File: config.mk
export PLATFORM = ihp-sg13g2
export DESIGN_NAME = spi_master
export DESIGN_NICKNAME = d
export VERILOG_FILES = /design/src/rtl/spi_master_pkg.sv /design/src/rtl/spi_master.sv
export SDC_FILE = /design/constraint.sdc
export NUM_CORES = 1
export LEC_CHECK = 0
export ABC_CLOCK_PERIOD_IN_PS = 2600
export BUFFER_PORTS_ARGS = -buffer_cell sg13g2_buf_2
export CAP_MARGIN = 25
export CORE_MARGIN = 18
export CORE_UTILIZATION = 60
export CTS_CLUSTER_DIAMETER = 100
export CTS_CLUSTER_SIZE = 6
export DETAILED_ROUTE_END_ITERATION = 7
export PLACE_DENSITY = 0.84
export RECOVER_POWER = 25
export SLEW_MARGIN = 20
export SYNTH_ARGS = -nofsm -noshare
export SYNTH_HDL_FRONTEND = slang
export SYNTH_SLANG_ARGS = --single-unit
File: constraint.sdc
create_clock -name I_clk -period 2.6 [get_ports I_clk]
set_input_delay 0.26 -clock I_clk [delete_from_list [all_inputs] [get_ports I_clk]]
set_output_delay 0.26 -clock I_clk [all_outputs]
set_load 0.05 [all_outputs]
File: src/rtl/spi_master_pkg.sv
// Shared types and constants for the mode-0 SPI master: FSM state encoding
// and the position of the read/write select bit in the command word.
package spi_master_pkg;

    typedef enum logic [1:0] {
        IDLE = 2'd0,
        XFER = 2'd1,
        DONE = 2'd2
    } state_t;

    localparam int RW_BIT_POS_DEFAULT = 8;

    // Read/write select sits in the top bit of the command word.
    function automatic int rw_bit_pos(input int width);
        return width - 1;
    endfunction

endpackage

File: src/rtl/spi_master.sv
// Mode-0 SPI master: one command word per frame, SCK at half the system clock,
// MSB-first shifting, one-cycle done pulse per write or read frame.
module spi_master
    import spi_master_pkg::*;
#(
    parameter int         WIDTH = 9,
    parameter logic [3:0] DEPTH = 4'd8
) (
    input  logic             I_clk,
    input  logic             I_rst,
    input  logic             I_en,
    input  logic [WIDTH-1:0] I_data_in,
    input  logic             I_spi_miso,
    output logic [7:0]       O_data_out,
    output logic             O_tx_done,
    output logic             O_rx_done,
    output logic             O_spi_sck,
    output logic             O_spi_cs,
    output logic             O_spi_mosi
);

    localparam int         RW_POS   = rw_bit_pos(WIDTH);
    localparam logic [3:0] CNT_LAST = 4'((2 * int'(DEPTH)) - 1);

    state_t           r_state,    w_state_nxt;
    logic [3:0]       r_cnt,      w_cnt_nxt;
    logic [WIDTH-1:0] r_cmd,      w_cmd_nxt;
    logic [7:0]       r_shift,    w_shift_nxt;
    logic [7:0]       r_data_out, w_data_out_nxt;
    logic             r_tx_done,  w_tx_done_nxt;
    logic             r_rx_done,  w_rx_done_nxt;
    logic             r_sck,      w_sck_nxt;
    logic             r_cs,       w_cs_nxt;
    logic             r_mosi,     w_mosi_nxt;
    logic             w_rd;
    logic [3:0]       w_bit_idx;

    assign w_rd = r_cmd[RW_POS];
    // Leaving odd cnt c, the next bit to present is DEPTH-1-(c+1)/2.
    assign w_bit_idx = DEPTH - 4'd2 - {1'b0, r_cnt[3:1]};

    // Next-state and next-output logic; outputs are computed here and registered below.
    always_comb begin
        w_state_nxt    = r_state;
        w_cnt_nxt      = r_cnt;
        w_cmd_nxt      = r_cmd;
        w_shift_nxt    = r_shift;
        w_data_out_nxt = r_data_out;
        w_tx_done_nxt  = 1'b0;
        w_rx_done_nxt  = 1'b0;
        w_sck_nxt      = 1'b0;
        w_cs_nxt       = 1'b1;
        w_mosi_nxt     = 1'b0;
        case (r_state)
            IDLE: begin
                if (I_en) begin
                    w_state_nxt = XFER;
                    w_cnt_nxt   = 4'd0;
                    w_cmd_nxt   = I_data_in;
                    w_shift_nxt = 8'd0;
                    w_cs_nxt    = 1'b0;
                    w_mosi_nxt  = I_data_in[RW_POS] ? 1'b0 : I_data_in[DEPTH - 4'd1];
                end else begin
                    w_state_nxt = IDLE;
                end
            end
            XFER: begin
                if (r_cnt == CNT_LAST) begin
                    w_state_nxt = DONE;
                    w_cnt_nxt   = 4'd0;
                    if (w_rd) begin
                        w_rx_done_nxt  = 1'b1;
                        w_data_out_nxt = {r_shift[6:0], I_spi_miso};
                    end else begin
                        w_tx_done_nxt = 1'b1;
                    end
                end else if (r_cnt[0]) begin
                    w_cnt_nxt = r_cnt + 4'd1;
                    w_cs_nxt  = 1'b0;
                    if (w_rd) begin
                        w_shift_nxt = {r_shift[6:0], I_spi_miso};
                        w_mosi_nxt  = 1'b0;
                    end else begin
                        w_mosi_nxt  = r_cmd[w_bit_idx];
                    end
                end else begin
                    w_cnt_nxt  = r_cnt + 4'd1;
                    w_cs_nxt   = 1'b0;
                    w_sck_nxt  = 1'b1;
                    w_mosi_nxt = r_mosi;
                end
            end
            DONE: begin
                w_state_nxt = IDLE;
                w_cnt_nxt   = 4'd0;
            end
            default: begin
                w_state_nxt = IDLE;
                w_cnt_nxt   = 4'd0;
            end
        endcase
    end

    // State, counter, datapath and output registers with synchronous reset.
    always_ff @(posedge I_clk) begin
        if (I_rst) begin
            r_state    <= IDLE;
            r_cnt      <= 4'd0;
            r_cmd      <= '0;
            r_shift    <= 8'd0;
            r_data_out <= 8'd0;
            r_tx_done  <= 1'b0;
            r_rx_done  <= 1'b0;
            r_sck      <= 1'b0;
            r_cs       <= 1'b1;
            r_mosi     <= 1'b0;
        end else begin
            r_state    <= w_state_nxt;
            r_cnt      <= w_cnt_nxt;
            r_cmd      <= w_cmd_nxt;
            r_shift    <= w_shift_nxt;
            r_data_out <= w_data_out_nxt;
            r_tx_done  <= w_tx_done_nxt;
            r_rx_done  <= w_rx_done_nxt;
            r_sck      <= w_sck_nxt;
            r_cs       <= w_cs_nxt;
            r_mosi     <= w_mosi_nxt;
        end
    end

    assign O_data_out = r_data_out;
    assign O_tx_done  = r_tx_done;
    assign O_rx_done  = r_rx_done;
    assign O_spi_sck  = r_sck;
    assign O_spi_cs   = r_cs;
    assign O_spi_mosi = r_mosi;

endmodule

==> run_results.csv, run 1 <==
group,metric,value,unit
placed_design,detailedPlace.worstSlack,1.23,ns
power,pwr_cell_area,283,nW/um2
synthesis,mapped_cell_area,2920,um2
clock_tree,cts_sinks,34,
cells_and_area,mostFrequentLayoutCells,"34 x sg13g2_dfrbpq_1, 34 x sg13g2_tiehi, 27 x sg13g2_buf_2, 22 x sg13g2_nand2_1, 17 x sg13g2_buf_1",
drt,routed_via_density,5.33,
sta,setup_violations,0,
clock_tree,cts_buffer_depth,2,
synthesis,synth.top_cells.by_area,"sg13g2_dfrbpq_1 57%, sg13g2_nand2_1 5.5%, sg13g2_mux2_1 5.0%",
cells_and_area,nNetsFinal,244,
clock_tree,post_cts_resize_count,0,
worst_setup_path,regToRegSetupSlack,1.22,ns
cells_and_area,area_growth,17.6,%
sta,finalWorstSetupSlack,1.22,ns
synthesis,synth_cells,161,
power,static-leakage-power,93.1,nW
sta,timing.fmax,0.723,GHz
cells_and_area,design_area,3430,um2
worst_setup_path,crit_required,2.71,ns
sta,fanout_violations,0,
min_path,worst_hold_path_type,"input port to flop",
global_routing,grt_first_pass_wirelength,7470,um
die,placementRows,18,
placed_design,detailedPlacementHpwl,3720,um
power,fin_total_pwr,0.971,mW
drt,detail_route.wirelength.metal2,2670,um
sta,worstMarginPinSlew,0.485,ns
clock_tree,cts_setup_buffers,0,
synthesis,synth.yosys.seq_area_share,57.1,%
worst_setup_path,slowest_stage,"sg13g2_nand3_1",
cells_and_area,postLayoutCoreUtil,73.0,%
min_path,hold_path_startpoint,"I_data_in[2]",
drt,drt_first_iter_violations,82,
worst_setup_path,worstReg2RegStart,"r_cnt[1]$_SDFFE_PP0P_",
synthesis,yosysTopAreaCell,"sg13g2_dfrbpq_1",
clock_tree,clockRootBuffer,"sg13g2_buf_2",
power,vdd_ir_drop_max,2.88,mV
placed_design,dpl_cell_area,3330,um2
drt,detail_route.wirelength,4760,um
global_routing,first_global_vias,1180,
drt,route.metal3.wl,1910,um
worst_setup_path,crit_path_end,"O_data_out[0]$_SDFFE_PP0P_",
worst_setup_path,regToRegEndpoint,"O_data_out[0]$_SDFFE_PP0P_",
drt,wl_metal4,188,um
worst_setup_path,timing_worst_setup_path_type,"flop to flop",
placed_design,port_buffers,25,
sta,finalHoldViolations,0,
sta,finalHoldWorstSlack,0.191,ns
clock_tree,cts.htree.levels,3,
synthesis,yosysWarningCount,1,
drt,drt_drc_violations_left,0,
die,floorplan.die.width,106,um
clock_tree,holdBufCountCts,0,
flow_run,timing.max_cap.violations,0,
clock_tree,clock_latency,0.24,ns
global_routing,grt_overflow_total,0,
die,start_util,62.0,%
synthesis,synth_top_flop_cell,"sg13g2_dfrbpq_1",
drt,routed-via-count,1252,
worst_setup_path,crit_start,"r_cnt[1]$_SDFFE_PP0P_",
clock_tree,cts_tree,"built",
die,n_tap_cell,0,
worst_setup_path,crit_arrival,1.49,ns
worst_setup_path,critPathCaptureType,"flop",
sta,setup_total_negative_slack,0,ns
cells_and_area,drive_gt1_share,12.3,%
cells_and_area,insertedDiodeCount,0,
clock_tree,clk_pin_slew,0.06,ns
global_routing,largest_net_degree_at_the_start_of_global_routing,9,
worst_setup_path,max_stage_delay,0.42,ns
synthesis,synth_area_per_cell,18.1,um2
sta,post-route-period-util,53.2,%
worst_setup_path,startpoint_type,"flop",
die,io_pins,26,
drt,dr.pass1.iters,4,
sta,relSlewSlack,80.6,%
synthesis,number_of_synthesized_register_bits,34,
global_routing,antenna_found_initial,0,
sta,rsz_0062_raised_after_global_routing,"no",
die,die_area,11200,um2
global_routing,global_route.usage.total,6.45,%
sta,finClkSkew,0.00549,ns
placed_design,dp_cells,220,
synthesis,synth_top_cell_area_share,57.1,%
drt,drt_antenna_net_count,0,
die,core_region_area,4700,um2
clock_tree,number_of_buffers_created_by_cts,9,
cells_and_area,post_layout_nonfiller_instances,235,
worst_setup_path,timing.critical_path.cells,"and4_2 -> nand3_1 -> mux2_1 -> nor2b_1",
worst_setup_path,worstRegToRegCells,4,
sta,slew_violations,0,
sta,period_minus_slack,1.38,ns
drt,avgRoutedWirePerCell,20.3,um
outcome,status,"completed",
die,die_h,106,um
placed_design,gp_congestion,0.496,
synthesis,yosysUniqueCellTypes,25,
worst_setup_path,timing.critical_path.fanout_max,8,
## cells in the mapped netlist, drive strengths merged, types with 7 or more instances
master	instances
dfrbpq	34
nand2	22
nor2b	13
o21ai	13
a21oi	11
nand2b	11
nand3	10
buf	9
mux2	9
nor2	7
## logic make-up (layout without fill, tap and decap cells)
logic type | after synthesis | in the layout | share of synthesized area (%)
buffers and inverters | 13 | 54 | 4.98
AOI/OAI and AO/OA | 27 | 27 | 8.89
muxes | 9 | 9 | 5.66
DFF | 34 | 34 | 57.1
other | 1 | 34 | 0.249
and+or+nand+nor | 77 | 77 | 23.1
## worst min path at each step
| stage | end | cells after the start | slack [ns] |
|---|---|---|---|
| 3_3_place_gp | r_cmd[3]$_SDFFE_PP0P_ | 2 | 0.29 |
| 4_1_cts | r_cmd[2]$_SDFFE_PP0P_ | 3 | 0.18 |
| 5_1_grt | r_cmd[6]$_SDFFE_PP0P_ | 3 | 0.16 |
| 6_report | r_cmd[2]$_SDFFE_PP0P_ | 3 | 0.19 |
| 3_5_place_dp | r_cmd[2]$_SDFFE_PP0P_ | 2 | 0.29 |
| 2_1_floorplan | r_shift[1]$_SDFFE_PP0P_ | 2 | 0.28 |
## where the power goes
group	internal, mW	switching, mW
clock network	0.0748	0.116
registers	0.718	0.00577
logic	0.0200	0.0365
total	0.812	0.158
## critical path: cells and delay by family, from the launching register on
kind	cells	cell delay [ns]
DFF	1	0.27
muxes	1	0.23
and+or+nand+nor	3	0.77
## registers in the layout, summed over array words and instances, names as in the netlist
signal      flops
O_rx_done       1
r_cmd           8
r_state         2
O_spi_cs        1
O_spi_sck       1
O_spi_mosi      1
r_cnt           4
r_shift         7
O_tx_done       1
O_data_out      8
## area by class of cell
class                      instances  area [um2]
sequential                        34        1670
fill                             230        1270
multi-input combinational        113        1100
timing repair buffer              35         287
tie                               34         247
clock buffer                       9        81.6
clock inverter                     6        32.7
inverter                           4        21.8
## per-layer routing
layer,global-route usage [%],share of wire (%),vias up
Metal1,-,-,678
Metal2,17.9,56,532
Metal3,9.07,40,40
Metal4,0,3.9,2
Metal5,0,0.042,-
Power figures use the tool's default switching activity.
==> inputs of run 2 (changes only) <==
--- a/config.mk
+++ b/config.mk
@@ -5,15 +5,16 @@
 export SDC_FILE = /design/constraint.sdc
 export NUM_CORES = 1
 export LEC_CHECK = 0
-export ABC_CLOCK_PERIOD_IN_PS = 2600
+export ABC_AREA = 1
+export ABC_CLOCK_PERIOD_IN_PS = 1200
 export BUFFER_PORTS_ARGS = -buffer_cell sg13g2_buf_2
 export CAP_MARGIN = 25
 export CORE_MARGIN = 18
-export CORE_UTILIZATION = 60
+export CORE_UTILIZATION = 50
 export CTS_CLUSTER_DIAMETER = 100
 export CTS_CLUSTER_SIZE = 6
 export DETAILED_ROUTE_END_ITERATION = 7
-export PLACE_DENSITY = 0.84
+export PLACE_DENSITY = 0.74
 export RECOVER_POWER = 25
 export SLEW_MARGIN = 20
 export SYNTH_ARGS = -nofsm -noshare
==> constraint.sdc (replaced) <==
create_clock -name I_clk -period 1.2 [get_ports I_clk]
set_input_delay 0.12 -clock I_clk [delete_from_list [all_inputs] [get_ports I_clk]]
set_output_delay 0.12 -clock I_clk [all_outputs]
set_load 0.05 [all_outputs]
==> run_results.csv, run 2 <==
group,metric,value,unit
drt,detail_route.wirelength,4370,um
synthesis,yosysTopAreaCell,"sg13g2_dfrbpq_1",
drt,drt_drc_violations_left,0,
power,pwr_cell_area,643,nW/um2
power,vdd_ir_drop_max,5.59,mV
sta,slew_violations,0,
worst_setup_path,startpoint_type,"flop",
global_routing,grt_overflow_total,0,
placed_design,port_buffers,25,
die,die_area,12700,um2
min_path,worstHoldEndpoint,"O_rx_done$_SDFF_PP0_",
synthesis,synth_cells,176,
synthesis,synthMostInstantiatedCell,"sg13g2_dfrbpq_1",
worst_setup_path,regToRegEndpoint,"O_data_out[2]$_SDFFE_PP0P_",
worst_setup_path,critPathCaptureType,"flop",
die,io_pins,26,
clock_tree,clk_pin_slew,0.04,ns
sta,post-route-period-util,86.0,%
sta,finalHoldWorstSlack,0.101,ns
clock_tree,clock_latency,0.22,ns
global_routing,metal2_usage,13.2,%
sta,finalWorstSetupSlack,0.168,ns
sta,setup_total_negative_slack,0,ns
synthesis,synth_top_flop_cell,"sg13g2_dfrbpq_1",
worst_setup_path,regToRegSetupSlack,0.17,ns
global_routing,grt.busiest_layer,"Metal2",
global_routing,antenna_found_initial,0,
power,static-leakage-power,149,nW
sta,worstMarginPinSlew,0.226,ns
die,placementRows,20,
sta,period_minus_slack,1.03,ns
global_routing,first_global_vias,1266,
outcome,status,"completed",
synthesis,synth_top_cell_area_share,56.4,%
global_routing,grt_first_pass_wirelength,7240,um
worst_setup_path,crit_arrival,1.12,ns
clock_tree,holdBufCountCts,0,
placed_design,gp_congestion,0.468,
power,fin_total_pwr,2.33,mW
die,core_region_area,5770,um2
drt,avgRoutedWirePerCell,16.7,um
sta,finalHoldViolations,0,
worst_setup_path,timing.critical_path.fanout_max,8,
clock_tree,number_of_buffers_created_by_cts,9,
sta,relSlewSlack,91.0,%
sta,setup_violations,0,
global_routing,largest_net_degree_at_the_start_of_global_routing,9,
synthesis,yosysUniqueCellTypes,25,
synthesis,synth.top_cells.by_area,"sg13g2_dfrbpq_1 56%, sg13g2_nor2_1 7.6%, sg13g2_a21oi_1 6.8%",
global_routing,use_metal4,0,%
cells_and_area,area_growth,22.6,%
clock_tree,cts.htree.levels,3,
drt,drt_antenna_net_count,0,
clock_tree,cts_sinks,34,
worst_setup_path,worstReg2RegStart,"r_cnt[2]$_SDFFE_PP0P_",
sta,fanout_violations,0,
cells_and_area,nNetsFinal,271,
cells_and_area,post_layout_nonfiller_instances,262,
die,die_h,113,um
synthesis,synth_area_per_cell,16.8,um2
cells_and_area,drive_gt1_share,18.7,%
sta,finClkSkew,0.00464,ns
synthesis,yosysWarningCount,1,
synthesis,mapped_cell_area,2950,um2
synthesis,number_of_synthesized_register_bits,34,
die,n_tap_cell,0,
cells_and_area,insertedDiodeCount,0,
clock_tree,clockRootBuffer,"sg13g2_buf_4",
clock_tree,cts_buffer_depth,2,
worst_setup_path,timing_worst_setup_path_type,"flop to flop",
min_path,worst_hold_path_type,"input port to flop",
drt,dr.pass1.iters,4,
worst_setup_path,worstRegToRegCells,7,
synthesis,synth.yosys.seq_area_share,56.4,%
clock_tree,cts_tree,"built",
sta,timing.fmax,0.969,GHz
flow_run,timing.max_cap.violations,0,
min_path,hold_path_startpoint,"I_rst",
global_routing,use_metal3,8.66,%
die,start_util,51.2,%
drt,routed-via-count,1264,
die,floorplan.die.width,113,um
placed_design,dp_cells,241,
drt,routed_via_density,4.82,
global_routing,global_route.usage.total,5.32,%
placed_design,detailedPlacementHpwl,3390,um
drt,drt_first_iter_violations,49,
placed_design,detailedPlace.worstSlack,0.107,ns
cells_and_area,mostFrequentLayoutCells,"34 x sg13g2_dfrbpq_1, 34 x sg13g2_tiehi, 31 x sg13g2_nor2_1, 28 x sg13g2_buf_1, 22 x sg13g2_a21oi_1",
synthesis,synth_commonest_cells,"34 x sg13g2_dfrbpq_1, 31 x sg13g2_nor2_1, 22 x sg13g2_a21oi_1",
worst_setup_path,crit_required,1.29,ns
min_path,hold-path-cell-count,2,
sta,rsz_0062_raised_after_global_routing,"no",
run 2: cell count changes in the layout (fill, tap and decap cells not counted), moves of 9 or more:
cell / delta
sg13g2_nor2_1: +24
sg13g2_a21oi_1: +11
sg13g2_buf_2: -11
sg13g2_inv_1: +10
sg13g2_buf_1: +11
sg13g2_nor2b_1: -12
sg13g2_nor3_2: +9
sg13g2_buf_4: +9
run 2: metal layers:
metal	up-vias	wire length, um	share of wire (%)
Metal1	733	-	-
Metal2	515	2310	53
Metal3	16	1980	45
Metal4	0	78	1.8
Metal5	-	0	0
run 2: critical path: stages, from the launching register on:
cell and delay (ns):
sg13g2_dfrbpq_1 0.22, sg13g2_nand3_1 0.16, sg13g2_nor2_2 0.11, sg13g2_nand3_1 0.12, sg13g2_buf_2 0.14, sg13g2_inv_4 0.06
sg13g2_nor2_1 0.05, sg13g2_nor3_2 0.06
run 2: area by class of cell:
cell class              count  area [um2]
clock inverters             6        32.7
flip-flops and latches     34        1670
repair buffers             44         348
clock buffers               9         131
fillers                   312        2150
multi-input cells         118        1090
inverters                  17         102
tie cells                  34         247
run 2: logic make-up (layout without fill, tap and decap cells):
group / after synthesis / count (layout) / share of synthesized area, %
compound gates: 33 / 33 / 10.2
buf+inv: 23 / 76 / 6.27
flops: 34 / 34 / 56.4
other cells: 1 / 34 / 0.246
simple gates: 85 / 85 / 26.9
run 2: how the worst max path moves through the flow:
stage / depth (start not counted) / start / end / slack (ns)
after floorplan: 7 / r_cnt[1]$_SDFFE_PP0P_ / r_shift[2]$_SDFFE_PP0P_ / 0.27
after global placement: 7 / r_cnt[0]$_SDFFE_PP0P_ / O_data_out[5]$_SDFFE_PP0P_ / 0.16
after detailed placement: 7 / r_cnt[2]$_SDFFE_PP0P_ / O_data_out[0]$_SDFFE_PP0P_ / 0.11
after CTS: 7 / r_cnt[2]$_SDFFE_PP0P_ / O_data_out[0]$_SDFFE_PP0P_ / 0.09
after global routing: 9 / r_state[1]$_SDFFE_PP0P_ / r_shift[1]$_SDFFE_PP0P_ / 0.05
final: 7 / r_cnt[2]$_SDFFE_PP0P_ / O_data_out[2]$_SDFFE_PP0P_ / 0.17
run 2: metrics by stage:
| step | util [%] | instance area [um2] |
|---|---|---|
| CTS | 62.3 | 3590 |
| floorplan | - | 3190 |
| finish | 62.7 | 3620 |
| detailed placement | 59.5 | 3430 |
| global route | 62.7 | 3620 |
| global placement | 59.5 | 3430 |
run 2: what timing repair did:
action	4_1_cts	5_1_grt
resized for setup	0	1
setup buffers	0	6
endpoints found under the setup margin	0	9
run 2: power by group:
part	internal (mW)	switching, mW
registers	1.59	0.0176
logic	0.0642	0.105
clock network	0.289	0.261
==> inputs of run 3 (changes only) <==
--- a/config.mk
+++ b/config.mk
@@ -10,11 +10,12 @@
 export BUFFER_PORTS_ARGS = -buffer_cell sg13g2_buf_2
 export CAP_MARGIN = 25
 export CORE_MARGIN = 18
-export CORE_UTILIZATION = 50
+export CORE_UTILIZATION = 40
+export CTS_BUF_LIST = sg13g2_buf_4 sg13g2_buf_8 sg13g2_buf_16
 export CTS_CLUSTER_DIAMETER = 100
 export CTS_CLUSTER_SIZE = 6
 export DETAILED_ROUTE_END_ITERATION = 7
-export PLACE_DENSITY = 0.74
+export PLACE_DENSITY = 0.61
 export RECOVER_POWER = 25
 export SLEW_MARGIN = 20
 export SYNTH_ARGS = -nofsm -noshare
==> run_results.csv, run 3 (synthesis results as in run 2) <==
group,metric,value,unit
outcome,status,"completed",
global_routing,grt.busiest_layer,"Metal2",
clock_tree,post_cts_resize_count,0,
sta,post-route-period-util,88.8,%
drt,routed-via-count,1231,
global_routing,use_metal3,7.48,%
global_routing,grt_first_pass_wirelength,7370,um
power,static-leakage-power,230,nW
sta,slew_violations,0,
global_routing,metal2_usage,11.7,%
clock_tree,number_of_buffers_created_by_cts,9,
placed_design,detailedPlacementHpwl,3440,um
die,n_tap_cell,0,
clock_tree,cts_tree,"built",
power,vdd_ir_drop_max,3.54,mV
global_routing,antenna_found_initial,0,
worst_setup_path,timing_worst_setup_path_type,"flop to flop",
die,core_region_area,7110,um2
global_routing,global_route.usage.total,4.68,%
worst_setup_path,critPathCaptureType,"flop",
cells_and_area,nNetsFinal,263,
die,placementRows,22,
global_routing,largest_net_degree_at_the_start_of_global_routing,9,
die,floorplan.die.width,122,um
sta,finClkSkew,0.00418,ns
sta,worstMarginPinSlew,0.221,ns
global_routing,grt_overflow_total,0,
sta,setup_total_negative_slack,0,ns
global_routing,use_metal4,0,%
drt,dr.pass1.iters,4,
worst_setup_path,cp_num_buf_inv,2,
cells_and_area,insertedDiodeCount,0,
min_path,worst_hold_path_type,"input port to flop",
drt,avgRoutedWirePerCell,17.3,um
clock_tree,clockRootBuffer,"sg13g2_buf_4",
cells_and_area,postLayoutCoreUtil,50.4,%
worst_setup_path,slowest_stage,"sg13g2_dfrbpq_1",
flow_run,timing.max_cap.violations,0,
clock_tree,cts_setup_buffers,0,
drt,routed_via_density,4.85,
drt,detail_route.wirelength,4400,um
placed_design,port_buffers,25,
clock_tree,cts.htree.levels,3,
worst_setup_path,timing.critical_path.fanout_max,8,
cells_and_area,drive_gt1_share,19.7,%
cells_and_area,design_area,3580,um2
global_routing,first_global_vias,1283,
drt,drt_drc_violations_left,0,
worst_setup_path,timing.critical_path.cells,"nand3_1 -> nor2_2 -> nand3_1 -> buf_2 -> inv_4 -> nor2_1 -> nor3_2",
cells_and_area,area_growth,21.2,%
power,pwr_cell_area,651,nW/um2
drt,drt_first_iter_violations,51,
power,fin_total_pwr,2.33,mW
worst_setup_path,max_stage_delay,0.21,ns
worst_setup_path,startpoint_type,"flop",
worst_setup_path,critPathTopFamily,"simple AND/OR/NAND/NOR gates",
die,die_area,14900,um2
drt,drt_antenna_net_count,0,
die,io_pins,26,
sta,setup_violations,0,
clock_tree,clock_latency,0.22,ns
sta,fanout_violations,0,
die,start_util,41.5,%
placed_design,gp_congestion,0.464,
worst_setup_path,crit_arrival,1.17,ns
clock_tree,holdBufCountCts,0,
sta,relSlewSlack,91.2,%
clock_tree,cts_buffer_depth,2,
clock_tree,clk_pin_slew,0.04,ns
placed_design,dpl_cell_area,3430,um2
die,die_h,122,um
worst_setup_path,crit_required,1.30,ns
worst_setup_path,path_common_cell,"sg13g2_nand3_1",
sta,timing.fmax,0.938,GHz
cells_and_area,mostFrequentLayoutCells,"34 x sg13g2_dfrbpq_1, 34 x sg13g2_tiehi, 31 x sg13g2_nor2_1, 22 x sg13g2_a21oi_1, 20 x sg13g2_inv_1",
sta,rsz_0062_raised_after_global_routing,"no",
sta,period_minus_slack,1.07,ns
clock_tree,cts_sinks,34,
sta,finalHoldViolations,0,
run 3: through the flow:
step | worst slack (ns) | instances | hold WS, ns
after CTS | 0.131 | 254 | 0.0513
after global routing | 0.0172 | 254 | 0.0438
final | 0.134 | 254 | 0.0597
after global placement | 0.193 | 239 | 0.278
after floorplan | 0.273 | 209 | 0.241
after detailed placement | 0.148 | 239 | 0.282
run 3: path summary, 6_finish.rpt:
path / start / slack, ns / endpoint / cells after the start
min reg2reg: r_cmd[3]$_SDFFE_PP0P_ / 0.29 / r_cmd[3]$_SDFFE_PP0P_ / 2
max reg2reg: r_cnt[2]$_SDFFE_PP0P_ / 0.13 / O_data_out[5]$_SDFFE_PP0P_ / 7
min: I_rst / 0.06 / O_data_out[4]$_SDFFE_PP0P_ / 2
max: r_cnt[2]$_SDFFE_PP0P_ / 0.13 / O_data_out[5]$_SDFFE_PP0P_ / 7
run 3: worst register-to-register path: stages (launching register included):
cell,delay (ns)
sg13g2_dfrbpq_1,0.21
sg13g2_nand3_1,0.15
sg13g2_nor2_2,0.11
sg13g2_nand3_1,0.14
sg13g2_buf_2,0.16
sg13g2_inv_4,0.06
sg13g2_nor2_1,0.05
sg13g2_nor3_2,0.06
run 3: metal layers:
layer	vias to the layer above	wire, um
Metal3	4	2000
Metal5	-	0
Metal4	0	5
Metal2	505	2390
Metal1	722	-
run 3: power breakdown:
part           switching (mW)  total [mW]  internal, mW
clock                   0.269       0.558         0.289
sequential             0.0170        1.61          1.59
combinational           0.102       0.165        0.0626
run 3: layout make-up:
cell class	instances	area (um2)
Timing Repair Buffer	36	307
Sequential cell	34	1670
Inverter	17	102
Multi-Input combinational cell	118	1090
Tie cell	34	247
Clock inverter	6	32.7
Fill cell	442	3530
Clock buffer	9	131
